$ cat src/rtl/slot_intrpt_capture.sv
// rtl/slot_intrpt_capture.sv - per-slot interrupt sync, debounce, sticky edge capture, aggregate irq and snapshot read
module slot_intrpt_capture #(
  parameter int NUM_SLOTS            = 7,
  parameter int NUM_INTRPTS_PER_SLOT = 3,
  parameter int DEBOUNCE_CYCLES      = 1000,
  parameter int CNT_WIDTH            = 10,
  localparam int N                   = NUM_SLOTS * NUM_INTRPTS_PER_SLOT
) (
  input  logic                            clk,
  input  logic                            resetn,
  input  logic [N-1:0]                    pin_intrpt,
  input  logic [N-1:0]                    rise_en,
  input  logic [N-1:0]                    fall_en,
  input  logic [N-1:0]                    irq_mask,
  input  logic                            clr_valid,
  input  logic [N-1:0]                    clr_mask,
  output logic                            clr_ack,
  input  logic                            rd_req,
  input  logic [2:0]                      rd_slot,
  output logic                            rd_ack,
  output logic [2*NUM_INTRPTS_PER_SLOT-1:0] rd_data,
  output logic [N-1:0]                    intrpt_level,
  output logic [N-1:0]                    intrpt_status,
  output logic                            irq_n
);

  localparam int K = NUM_INTRPTS_PER_SLOT;
  localparam logic [CNT_WIDTH-1:0] CNT_LAST = CNT_WIDTH'(DEBOUNCE_CYCLES - 1);
  localparam logic [0:0] RD_IDLE = 1'b0;
  localparam logic [0:0] RD_ACK  = 1'b1;

  logic [N-1:0]         s1;
  logic [N-1:0]         s2;
  logic [N-1:0]         level;
  logic [N-1:0]         status;
  logic [N-1:0]         accept;
  logic [N-1:0]         rise;
  logic [N-1:0]         fall;
  logic [N-1:0]         clr_vec;
  logic [CNT_WIDTH-1:0] cnt [N];
  logic [0:0]           rd_state;
  logic [2*K-1:0]       rd_sel;

  // A line is accepted on the edge where it has disagreed with level for DEBOUNCE_CYCLES cycles.
  always_comb begin
    accept = '0;
    for (int i = 0; i < N; i++) begin
      accept[i] = (s2[i] != level[i]) && (cnt[i] == CNT_LAST);
    end
  end

  assign rise    = accept & s2 & rise_en;
  assign fall    = accept & ~s2 & fall_en;
  assign clr_vec = clr_valid ? clr_mask : '0;

  always_ff @(posedge clk) begin
    if (!resetn) begin
      s1      <= '1;
      s2      <= '1;
      level   <= '1;
      status  <= '0;
      irq_n   <= 1'b1;
      clr_ack <= 1'b0;
      for (int i = 0; i < N; i++) begin
        cnt[i] <= '0;
      end
    end else begin
      s1 <= pin_intrpt;
      s2 <= s1;
      for (int i = 0; i < N; i++) begin
        if (s2[i] == level[i]) begin
          cnt[i] <= '0;
        end else if (accept[i]) begin
          level[i] <= s2[i];
          cnt[i]   <= '0;
        end else begin
          cnt[i] <= cnt[i] + 1'b1;
        end
      end
      // Set after clear so a same-edge event survives the clear.
      status  <= (status & ~clr_vec) | rise | fall;
      irq_n   <= ~|(status & irq_mask);
      clr_ack <= clr_valid;
    end
  end

  always_comb begin
    rd_sel = '0;
    for (int s = 0; s < NUM_SLOTS; s++) begin
      if (int'(rd_slot) == s) begin
        rd_sel = {status[s*K +: K], level[s*K +: K]};
      end
    end
  end

  always_ff @(posedge clk) begin
    if (!resetn) begin
      rd_state <= RD_IDLE;
      rd_ack   <= 1'b0;
      rd_data  <= '0;
    end else begin
      case (rd_state)
        RD_IDLE: begin
          if (rd_req) begin
            rd_data  <= rd_sel;
            rd_ack   <= 1'b1;
            rd_state <= RD_ACK;
          end
        end
        default: begin
          rd_ack   <= 1'b0;
          rd_state <= RD_IDLE;
        end
      endcase
    end
  end

  assign intrpt_level  = level;
  assign intrpt_status = status;

endmodule
$ cat config.mk
export PLATFORM = asap7
export DESIGN_NAME = slot_intrpt_capture
export DESIGN_NICKNAME = d
export VERILOG_FILES = /design/src/rtl/slot_intrpt_capture.sv
export SDC_FILE = /design/constraint.sdc
export NUM_CORES = 1
export LEC_CHECK = 0
export BUFFER_PORTS_ARGS = -buffer_cell BUFx2_ASAP7_75t_R
export CAP_MARGIN = 15
export CORE_MARGIN = 1
export CORE_UTILIZATION = 46
export CORNER = TC
export DETAILED_ROUTE_END_ITERATION = 10
export PLACE_DENSITY = 0.77
export SYNTH_ARGS = -nofsm -noshare
export SYNTH_HDL_FRONTEND = slang
export SYNTH_SLANG_ARGS = --single-unit
$ cat constraint.sdc
# times in ps, capacitances in fF
create_clock -name clk -period 230 [get_ports clk]
set_input_delay 46 -clock clk [delete_from_list [all_inputs] [get_ports clk]]
set_output_delay 46 -clock clk [all_outputs]
set_load 3 [all_outputs]
Word level (Yosys, flattened, before mapping)
Memory sizes are Yosys's and may differ from the RTL's.
Index checks and enable logic that the tools add are counted.

word-level totals
  flip-flop bits (word level) = 94
  latch bits = 0
  memory bits (writable) = 210
  bits in read-only memories = 0
  input port bits = 112
  logic and storage cells = 567
  memories kept = 1

operators by class
  add/sub/neg operators = 21
  multipliers = 0
  divide/modulo/power cells = 0
  order comparisons = 0
  equality and inequality tests = 69
  shift operators = 0
  multiplexer cells = 304
  bitwise logic cells = 96
  reduce and logical (&&, ||, !) cells = 47

memory list
  memory  words  width  rd ports  clocked after memory_dff  wr ports  line  source
  cnt     21     10     21        0                         21        40    logic [CNT_WIDTH-1:0] cnt [N];

operator list
  cell                   count
  $mux 10                63
  $mux 1                 233
  $add 10x1->10 const B  21
  $eq 10x10->1 const B   21
  $and 21x21->21         6
  $or 1x1->1             63
  $reduce_and 2->1       22
  $mux 6                 7
  $not 21->21            2
  $or 21x21->21          2
  $not 1->1              23
  $eq 1x1->1             21
  $logic_and 1x1->1      21
  $mux 21                1
  $ne 1x1->1             21
  $reduce_or 21->1       1
  $eq 3x3->1 const B     4
  $eq 3x2->1 const B     2
  $logic_not 3->1        1
  $reduce_or 2->1        1
  $logic_not 1->1        1

Longest topological paths before layout
Gate-level depths: netlist of the first run.

  depth after elaboration = 8
  gate-level depth with buffers = 5

Worst setup path after synthesis of the first run
OpenSTA, ideal clock, no wires.

  path kind = reg2reg
  start point = mem cnt[18][0], in the netlist cnt[2][20]
  end point = mem cnt[18][8], in the netlist cnt[2][28]
  arrival time = 237.5 ps
  required time = 213.1 ps
  slack = -24.4 ps
  cell stages (with the launch flop) = 5
  buffers on the path = 0
  clock period less this slack = 254.4 ps
  cells stage by stage = DFFHQNx1 -> OR4x1 -> OR5x1 -> XOR2x2 -> AND2x2

RTL lines
  item                line
  start: declaration  40

Worst setup path in the final report of the first run
  start point = reg status[11], in the netlist intrpt_status[11]
  end point = out intrpt_status[11]

RTL lines
  item                      line  source
  start: declaration        35    logic [N-1:0] status;
  start signal: assignment  81    status <= (status & ~clr_vec) | rise | fall;
  end: declaration          23    output logic [N-1:0] intrpt_status,

No word-level cell between the ends.

==> qor.json, run 1 <==
{
  "power_density_mw_per_mm2": 11400,
  "ys.warnings.count": 2,
  "peak_supply_drop_v": 0.00519,
  "critPathLaunchType": "flop",
  "cts_buffer_depth": 3,
  "postSynthCellCount": 1415,
  "syn-mean-instance-area_um2": 0.136,
  "dp_worst_setup_slack_ps": -12.3,
  "cp.buffers_inverters": 2,
  "routed_wirelength_mm": 4.61,
  "cts.clk_slew.worst_paths_ps": 16,
  "cts_tree": "built",
  "boundaryPins": 163,
  "fin_tns_setup_ps": -533,
  "net-switching-power_mw": 0.643,
  "rsz0062_at_grt": "yes",
  "grt_start_max_net_pins": 27,
  "synth.net_count": 1527,
  "cts-buffers-inserted": 38,
  "layout.filler_cells": 1822,
  "grt_first_pass_wirelength_mm": 6.96,
  "post-synth-top-count-cell": "DFFHQNx1_ASAP7_75t_R",
  "yosysTopAreaCellShare_pct": 46.1,
  "hold_violations": 0,
  "fmax_mhz": 3860,
  "crit_path_end_kind": "primary output",
  "timing.critical_path.slowest_stage_cell": "DFFHQNx1_ASAP7_75t_R",
  "clock_power_share_pct": 40.2,
  "io_buffers": 162,
  "core.rowCount": 75,
  "initial_core_util_pct": 46.5,
  "slack_of_the_worst_reg_to_reg_path_ps": -8,
  "critical_path.top_delay_family": "flip-flops",
  "setup_viol": 56,
  "worst_skew_pair.late_latency_ps": 99,
  "netlist_top_cells_area": "DFFHQNx1_ASAP7_75t_R 46%, AND3x1_ASAP7_75t_R 8.6%, NAND2x1_ASAP7_75t_R 7.3%, OR3x1_ASAP7_75t_R 4.8%, XOR2x2_ASAP7_75t_R 4.6%",
  "synth.cell_area_um2": 192,
  "ant_nets": 0,
  "die_width_um": 22.4,
  "worst-slew-pin-transition_ps": 134,
  "syn2layout_area_growth_pct": 37.9,
  "setup_ws_ps": -29.2,
  "switching_fraction_pct": 21.3,
  "outcome": "finished, violations left",
  "post-route-period-util_pct": 113,
  "final_layout_size_suffix_gt1_share_pct": 49.8,
  "fin_util_pct": 64.2,
  "synth_ff_type": "DFFHQNx1_ASAP7_75t_R",
  "worstPathMaxFanout": 2,
  "via_count_of_the_first_global_routing_pass": 14870,
  "firstDrtPassIters": 4,
  "finalCriticalPeriod_ps": 259,
  "synth_area_leader_cell": "DFFHQNx1_ASAP7_75t_R",
  "synth_seq_area_share_pct": 46.1,
  "area_of_the_multi_input_gates_um2": 97.0,
  "routed-via-count": 15702,
  "die-height_um": 22.4,
  "clock_skew_ps": 7.21,
  "dp_hpwl_mm": 3.08,
  "worst_hold_path_type": "input port to flop",
  "cellInternalPower_mw": 2.38,
  "max_stage_delay_ps": 68,
  "number_of_h_tree_branching_levels": 2,
  "die_area_um2": 504,
  "synth_cell_type_count": 32,
  "avgRoutedWirePerCell_um": 2.00,
  "timing.max_slew.rel_slack_pct": 58.1,
  "setup.worst_path.class": "flop to primary output",
  "place.detailed.instances": 1953,
  "design.final.nets": 2240,
  "global_route.usage.total_pct": 10.4,
  "violations_in_the_final_reports": "setup timing",
  "crit_arrival_ps": 213,
  "clock-root-buffer": "BUFx4_ASAP7_75t_R",
  "share_comb_of_total_power_pct": 6.9,
  "vias_per_std_cell": 6.82,
  "fp.coreArea_um2": 413,
  "grt.overflow.total": 0,
  "post_layout_nonfiller_instances": 2301,
  "count_of_final_max_slew_check_failures": 0,
  "post-layout-total-power_mw": 3.02,
  "layout.area.seq_um2": 88.6,
  "yosys_register_bits": 304,
  "synth_async_sr_flop_share_pct": 0,
  "leakagePower_nw": 301,
  "path_cells": "INVx1 > BUFx3",
  "drt_first_iter_violations": 254,
  "clkSinkCount": 304,
  "netlist_top_cells_count": "304 x DFFHQNx1_ASAP7_75t_R, 189 x AND3x1_ASAP7_75t_R, 160 x NAND2x1_ASAP7_75t_R",
  "insertedDiodeCount": 0,
  "worst_ep_required_time_ps": 184,
  "max_cap_viol_count": 0,
  "globalplace.congestion": 0.580,
  "post-route-drc-count": 0,
  "power.sequential.fraction_pct": 52.9
}
[tightest hold or removal path, stage by stage]
cell                delay, ps
BUFx2_ASAP7_75t_R          13
AO22x1_ASAP7_75t_R         23
NOR3x1_ASAP7_75t_R         17
AO31x2_ASAP7_75t_R         18
[path summary, 6_finish.rpt]
check | start | end | cells past startpoint
min reg2reg | s1[6] | s2[6] | 1
max | intrpt_status[11] | intrpt_status[11] | 2
max reg2reg | intrpt_status[3] | irq_n | 7
min | irq_mask[5] | irq_n | 4
[power groups by stage]
| stage | Sequential [mW] | Combinational (mW) | Clock [mW] |
|---|---|---|---|
| 2_1_floorplan | 1.65 | 0.0895 | 0 |
| 3_3_place_gp | 1.64 | 0.156 | 0 |
| 3_5_place_dp | 1.64 | 0.157 | 0 |
| 4_1_cts | 1.60 | 0.196 | 1.22 |
| 5_1_grt | 1.60 | 0.217 | 1.28 |
| 6_report | 1.60 | 0.208 | 1.22 |
[cells by family after synthesis]
group / synth area share, %
and+or+nand+nor: 33.8
DFF: 46.1
xor gates and xnor gates: 5.34
AOI/OAI and AO/OA: 11.0
buffers and inverters: 3.75
[timing repair]
item                                   CTS  global route
pin swaps                               15            53
endpoints found under the hold margin   62            13
gates cloned                             1             0
setup endpoints to repair               70           125
setup buffers                           83            63
gates resized for setup                111            26
hold buffers                           127            14
[per-layer routing]
layer,global-route usage (%),part of all wire [%],routed length [um],up-vias
M3,21.8,50,2290,885
M5,3.01,4.2,195,0
M7,0,0,0,-
M2,22.7,36,1640,8338
M6,0,0,0,0
M4,3.17,11,488,183
M1,-,-,-,6296
[cells in the final DEF (no fill, tap or decap), types with 5 or more instances in the layout]
cell                  synthesis  final
AND2x2_ASAP7_75t_R           76     68
AND2x4_ASAP7_75t_R           11     19
AND3x1_ASAP7_75t_R          189    189
AND4x1_ASAP7_75t_R            7      7
AO21x1_ASAP7_75t_R           50     50
AOI21x1_ASAP7_75t_R          20     20
AOI22x1_ASAP7_75t_R           7      7
BUFx2_ASAP7_75t_R            21    269
BUFx3_ASAP7_75t_R             0    386
BUFx4_ASAP7_75t_R             0      5
BUFx6f_ASAP7_75t_R            0     54
BUFx8_ASAP7_75t_R             0     36
DFFHQNx1_ASAP7_75t_R        304    304
INVx1_ASAP7_75t_R           130     96
INVx2_ASAP7_75t_R             0     31
NAND2x1_ASAP7_75t_R         160    160
NOR2x1_ASAP7_75t_R           18     17
OA211x2_ASAP7_75t_R          20     20
OA21x2_ASAP7_75t_R           24     25
OAI21x1_ASAP7_75t_R          47     47
OR2x2_ASAP7_75t_R            63     63
OR3x1_ASAP7_75t_R           106    106
OR4x1_ASAP7_75t_R            33     32
OR5x1_ASAP7_75t_R            35     35
OR5x2_ASAP7_75t_R            11     11
XNOR2x2_ASAP7_75t_R           9      9
XOR2x2_ASAP7_75t_R           55     55
[state kept, by name, summed over array words and instances, names as in the netlist]
signal / flops
s1: 21
intrpt_level: 21
cnt: 210
irq_n: 1
rd_state: 1
intrpt_status: 21
rd_data: 6
s2: 21
clr_ack: 1
rd_ack: 1
[final cells by class]
type,instances,area share (%)
Clock buffer,63,3.24
Timing Repair Buffer,693,22.8
Multi-Input combinational cell,961,36.6
Sequential cell,304,33.4
Tap cell,150,1.65
Inverter,130,2.35
[per-stage QoR]
stage / hold slack [ps] / instance area [um^2]
5_1_grt: 0.0254 / 265
4_1_cts: 0.115 / 258
6_report: 6.18 / 265
3_5_place_dp: 46.0 / 229
3_3_place_gp: 45.8 / 229
2_1_floorplan: 45.7 / 192
Power figures use the tool's default switching activity.
==> run 2, diff against run 1 <==
--- a/config.mk
+++ b/config.mk
@@ -5,13 +5,13 @@
 export SDC_FILE = /design/constraint.sdc
 export NUM_CORES = 1
 export LEC_CHECK = 0
+export ABC_AREA = 1
 export BUFFER_PORTS_ARGS = -buffer_cell BUFx2_ASAP7_75t_R
 export CAP_MARGIN = 15
-export CORE_MARGIN = 1
 export CORE_UTILIZATION = 46
 export CORNER = TC
 export DETAILED_ROUTE_END_ITERATION = 10
-export PLACE_DENSITY = 0.77
+export PLACE_DENSITY = 0.75
 export SYNTH_ARGS = -nofsm -noshare
 export SYNTH_HDL_FRONTEND = slang
 export SYNTH_SLANG_ARGS = --single-unit
==> constraint.sdc (replaced) <==
# times in ps, capacitances in fF
create_clock -name clk -period 330 [get_ports clk]
set_input_delay 66 -clock clk [delete_from_list [all_inputs] [get_ports clk]]
set_output_delay 66 -clock clk [all_outputs]
set_load 3 [all_outputs]
==> qor.json, run 2 <==
{
  "outcome": "completed",
  "synth_async_sr_flop_share_pct": 0,
  "core.rowCount": 78,
  "insertedDiodeCount": 0,
  "largest_register_ffs": 210,
  "grt_first_pass_wirelength_mm": 6.08,
  "slack_of_the_worst_reg_to_reg_path_ps": 96,
  "cts.clk_slew.worst_paths_ps": 15,
  "drt_first_iter_violations": 303,
  "boundaryPins": 163,
  "synth.net_count": 1697,
  "netlist_top_cells_area": "DFFHQNx1_ASAP7_75t_R 43%, AND3x1_ASAP7_75t_R 7.8%, NAND2x1_ASAP7_75t_R 7.5%, INVx1_ASAP7_75t_R 5.3%, AOI21x1_ASAP7_75t_R 4.9%",
  "synth_cell_type_count": 45,
  "max_cap_viol_count": 0,
  "worst_ep_required_time_ps": 264,
  "post-layout-total-power_mw": 2.12,
  "die_area_um2": 535,
  "routed-via-count": 13491,
  "clock_power_share_pct": 42.5,
  "global_route.usage.total_pct": 8.67,
  "grt.overflow.total": 0,
  "area_of_the_multi_input_gates_um2": 103,
  "power_density_mw_per_mm2": 9030,
  "dp_worst_setup_slack_ps": 61.4,
  "synth_ff_type": "DFFHQNx1_ASAP7_75t_R",
  "largest_register": "cnt",
  "syn-mean-instance-area_um2": 0.130,
  "hold_violations": 0,
  "die_width_um": 23.1,
  "layout_common_cells": "304 x DFFHQNx1_ASAP7_75t_R, 249 x INVx1_ASAP7_75t_R, 227 x BUFx2_ASAP7_75t_R, 184 x AND3x1_ASAP7_75t_R, 176 x NAND2x1_ASAP7_75t_R",
  "finalCriticalPeriod_ps": 293,
  "count_of_final_max_slew_check_failures": 0,
  "number_of_h_tree_branching_levels": 2,
  "rsz0062_at_grt": "no",
  "ys.warnings.count": 2,
  "layout.cells.most_common": "DFFHQNx1_ASAP7_75t_R",
  "yosysTopAreaCellShare_pct": 43.1,
  "yosys_register_bits": 304,
  "setup_viol": 0,
  "timing.max_slew.rel_slack_pct": 67.6,
  "worstPathMaxFanout": 4,
  "post-route-period-util_pct": 88.9,
  "worstHoldPathCells": 3,
  "m2Wirelength_mm": 1.50,
  "clock-root-buffer": "BUFx4_ASAP7_75t_R",
  "final_layout_size_suffix_gt1_share_pct": 29.3,
  "r2r_cells": 7,
  "switching_fraction_pct": 21.2,
  "cellInternalPower_mw": 1.67,
  "design.final.nets": 1941,
  "leakagePower_nw": 208,
  "post-synth-top-count-cell": "DFFHQNx1_ASAP7_75t_R",
  "io_buffers": 162,
  "worst-slew-pin-transition_ps": 104,
  "cts_tree": "built",
  "power.sequential.fraction_pct": 52.6,
  "cts_buffer_depth": 3,
  "grt_start_max_net_pins": 41,
  "globalplace.congestion": 0.580,
  "post-route-drc-count": 0,
  "m3_length_mm": 1.78,
  "die-height_um": 23.1,
  "ant_nets": 0,
  "synth_area_leader_cell": "DFFHQNx1_ASAP7_75t_R",
  "crit_arrival_ps": 227,
  "netlist_top_cells_count": "304 x DFFHQNx1_ASAP7_75t_R, 249 x INVx1_ASAP7_75t_R, 184 x AND3x1_ASAP7_75t_R",
  "initial_core_util_pct": 46.2,
  "fin_tns_setup_ps": 0,
  "fp.coreArea_um2": 445,
  "setup.worst_path.class": "flop to primary output",
  "fmax_mhz": 3410,
  "net-switching-power_mw": 0.448,
  "vias_per_std_cell": 6.71,
  "cts_setup_buffers": 0,
  "crit_path_end_kind": "primary output",
  "clkSinkCount": 304,
  "via_count_of_the_first_global_routing_pass": 12950,
  "clock_skew_ps": 7.96,
  "share_comb_of_total_power_pct": 4.8,
  "routed_wirelength_mm": 3.84,
  "avgRoutedWirePerCell_um": 1.91,
  "worst_hold_path_type": "input port to flop",
  "cts-buffers-inserted": 38,
  "synth.cell_area_um2": 206,
  "m4RoutedLength_um": 358,
  "syn2layout_area_growth_pct": 14.0,
  "dp_hpwl_mm": 3.01,
  "worst_skew_pair.late_latency_ps": 99,
  "firstDrtPassIters": 4,
  "synth_seq_area_share_pct": 43.1,
  "critPathLaunchType": "flop",
  "peak_supply_drop_v": 0.00375,
  "layout.area.seq_um2": 88.6,
  "postSynthCellCount": 1585,
  "timing.hold.ws_ps": 7.89,
  "layout.filler_cells": 2186,
  "setup_ws_ps": 36.7
}
run 2: through the flow:
step                util (%)  instances  cell area (um^2)
floorplan                  -       1585               206
global placement        49.8       1893               221
detailed placement      49.8       1893               221
CTS                     52.5       2000               234
global route            52.7       2011               234
finish                  52.7       2011               234
run 2: area by class of cell:
class	instances	share of cell area (%)
tap	156	1.94
clock buffer	65	3.96
sequential	304	37.8
timing repair buffer	222	7.08
inverter	268	5.15
multi-input combinational	995	44.0
clock inverter	1	0.0311
run 2: logic make-up after synthesis:
group	after synthesis	synth area share (%)
xor+xnor	26	2.08
simple gates	702	33.5
buf+inv	286	6.67
flops	304	43.1
compound gates	267	14.6
run 2: path summary, 6_finish.rpt:
check / end / from
worst max-delay path: intrpt_level[7] / intrpt_level[7]
worst min register to register: s2[5] / s1[5]
worst min-delay path: s1[6] / pin_intrpt[6]
worst max register to register: cnt[1][77] / cnt[1][70]
run 2: power groups by stage:
stage	clock network [mW]	registers, mW	logic (mW)
2_1_floorplan	0	1.15	0.0592
3_3_place_gp	0	1.15	0.0918
3_5_place_dp	0	1.15	0.0924
4_1_cts	0.912	1.12	0.101
5_1_grt	0.950	1.11	0.108
6_report	0.901	1.11	0.102
run 2: metal layers:
layer,track usage (%),vias up,share of wire [%]
M5,3.38,0,5.3
M4,2.46,147,9.3
M1,-,5600,-
M3,16.8,587,46
M6,0,0,0
M7,0,-,0
M2,19.9,7157,39
run 2: repair_timing:
item,in CTS,in global routing
hold buffers,41,11
endpoints found under the hold margin,41,11
gates resized for setup,0,0
run 2: worst max-delay path: stages, from the launching register on:
cell and delay (ps):
DFFHQNx1_ASAP7_75t_R 59, INVx1_ASAP7_75t_R 35, BUFx2_ASAP7_75t_R 34
==> run 3, diff against run 2 <==
--- a/config.mk
+++ b/config.mk
@@ -8,9 +8,11 @@
 export ABC_AREA = 1
 export BUFFER_PORTS_ARGS = -buffer_cell BUFx2_ASAP7_75t_R
 export CAP_MARGIN = 15
+export CORE_MARGIN = 0.75
 export CORE_UTILIZATION = 46
 export CORNER = TC
 export DETAILED_ROUTE_END_ITERATION = 10
+export MAX_ROUTING_LAYER = M5
 export PLACE_DENSITY = 0.75
 export SYNTH_ARGS = -nofsm -noshare
 export SYNTH_HDL_FRONTEND = slang
==> qor.json, run 3 (synthesized netlist as in run 2, its figures left out) <==
{
  "layout.filler_cells": 2177,
  "design.final.nets": 1931,
  "globalplace.congestion": 0.616,
  "global_route.usage.total_pct": 11.6,
  "setup.worst_path.class": "flop to primary output",
  "grt_first_pass_wirelength_mm": 5.96,
  "crit_path_end_kind": "primary output",
  "fin_util_pct": 52.5,
  "m3_length_mm": 1.68,
  "die_width_um": 22.6,
  "power_density_mw_per_mm2": 9000,
  "dp_hpwl_mm": 2.88,
  "insertedDiodeCount": 0,
  "max_cap_viol_count": 0,
  "largest_register": "cnt",
  "placedInstanceArea_um2": 221,
  "setup_viol": 0,
  "cts.clk_slew.worst_paths_ps": 15,
  "timing.critical_path.slowest_stage_cell": "DFFHQNx1_ASAP7_75t_R",
  "max_stage_delay_ps": 59,
  "post-route-drc-count": 0,
  "clkSinkCount": 304,
  "peak_supply_drop_v": 0.00367,
  "cts_setup_buffers": 0,
  "clock_skew_ps": 6.37,
  "boundaryPins": 163,
  "hold_violations": 0,
  "die_area_um2": 513,
  "worst_ep_required_time_ps": 264,
  "firstDrtPassIters": 4,
  "fin_tns_setup_ps": 0,
  "worstHoldPathCells": 3,
  "finalCriticalPeriod_ps": 291,
  "critPathLaunchType": "flop",
  "drt_first_iter_violations": 204,
  "cts-buffers-inserted": 38,
  "worstPathMaxFanout": 4,
  "fmax_mhz": 3440,
  "outcome": "completed",
  "grt_start_max_net_pins": 41,
  "syn2layout_area_growth_pct": 13.5,
  "avgRoutedWirePerCell_um": 1.86,
  "post-route-period-util_pct": 88.1,
  "crit_arrival_ps": 225,
  "count_of_final_max_slew_check_failures": 0,
  "final_layout_size_suffix_gt1_share_pct": 28.8,
  "rsz0062_at_grt": "no",
  "m2Wirelength_mm": 1.48,
  "cts_buffer_depth": 3,
  "timing.max_slew.rel_slack_pct": 47.5,
  "fp.coreArea_um2": 445,
  "m4RoutedLength_um": 375,
  "r2r_cells": 6,
  "number_of_h_tree_branching_levels": 2,
  "layout.cells.most_common": "DFFHQNx1_ASAP7_75t_R",
  "grt.overflow.total": 0,
  "layout_common_cells": "304 x DFFHQNx1_ASAP7_75t_R, 249 x INVx1_ASAP7_75t_R, 222 x BUFx2_ASAP7_75t_R, 184 x AND3x1_ASAP7_75t_R, 176 x NAND2x1_ASAP7_75t_R",
  "worst-slew-pin-transition_ps": 168,
  "via_count_of_the_first_global_routing_pass": 12738,
  "routed_wirelength_mm": 3.71,
  "core.rowCount": 78,
  "largest_register_ffs": 210,
  "worst_skew_pair.late_latency_ps": 98,
  "clock-root-buffer": "BUFx4_ASAP7_75t_R",
  "io_buffers": 162,
  "vias_per_std_cell": 6.65,
  "routed-via-count": 13291,
  "die-height_um": 22.6,
  "finalInstanceArea_um2": 233,
  "cts_tree": "built",
  "path_cells": "INVx1 > BUFx2",
  "initial_core_util_pct": 46.2,
  "ant_nets": 0,
  "worst_hold_path_type": "input port to flop",
  "post-layout-total-power_mw": 2.10,
  "leakagePower_nw": 207
}
==> run 3: metrics by stage <==
step                std cells  worst slack, ps  hold WS [ps]
finish                   1999             39.3          8.52
global route             1999             24.5         0.112
CTS                      1996             33.1          2.52
detailed placement       1891             55.3          46.0
global placement         1891             57.2          45.9
floorplan                1585              105          45.7
==> run 3: layout make-up <==
class | count | area (um^2) | share of cell area (%)
multi-input combinational | 995 | 103 | 44.2
sequential | 304 | 88.6 | 38.0
timing repair buffer | 212 | 15.8 | 6.76
inverter | 268 | 12.1 | 5.17
clock buffer | 64 | 9.14 | 3.92
tap | 156 | 4.55 | 1.95
==> run 3: routing by layer <==
| layer | global-route usage (%) | part of all wire, % |
|---|---|---|
| M6 | - | 0 |
| M5 | 2.64 | 4.5 |
| M4 | 2.66 | 10 |
| M2 | 21.4 | 40 |
| M3 | 16.8 | 45 |
| M7 | - | 0 |
==> run 3: report_power, final <==
part	switching, mW	total [mW]	internal, mW
logic	0.0511	0.101	0.0495
clock network	0.378	0.885	0.508
registers	0.0100	1.12	1.11
==> run 3: timing repair <==
item,CTS,global route
hold endpoints to repair,41,3
hold buffers,41,3
resized for setup,0,0
==> run 3: worst paths after layout <==
path,startpoint,to,slack [ps]
max,intrpt_level[7],intrpt_level[7],39
max reg2reg,cnt[0][40],cnt[0][49],93
min,pin_intrpt[20],s1[20],9
min reg2reg,s1[18],s2[18],42
==> run 3: critical path, delay by kind of cell (launching register included) <==
family | cells | cell delay, ps
buffers and inverters | 2 | 67
flip-flops | 1 | 59
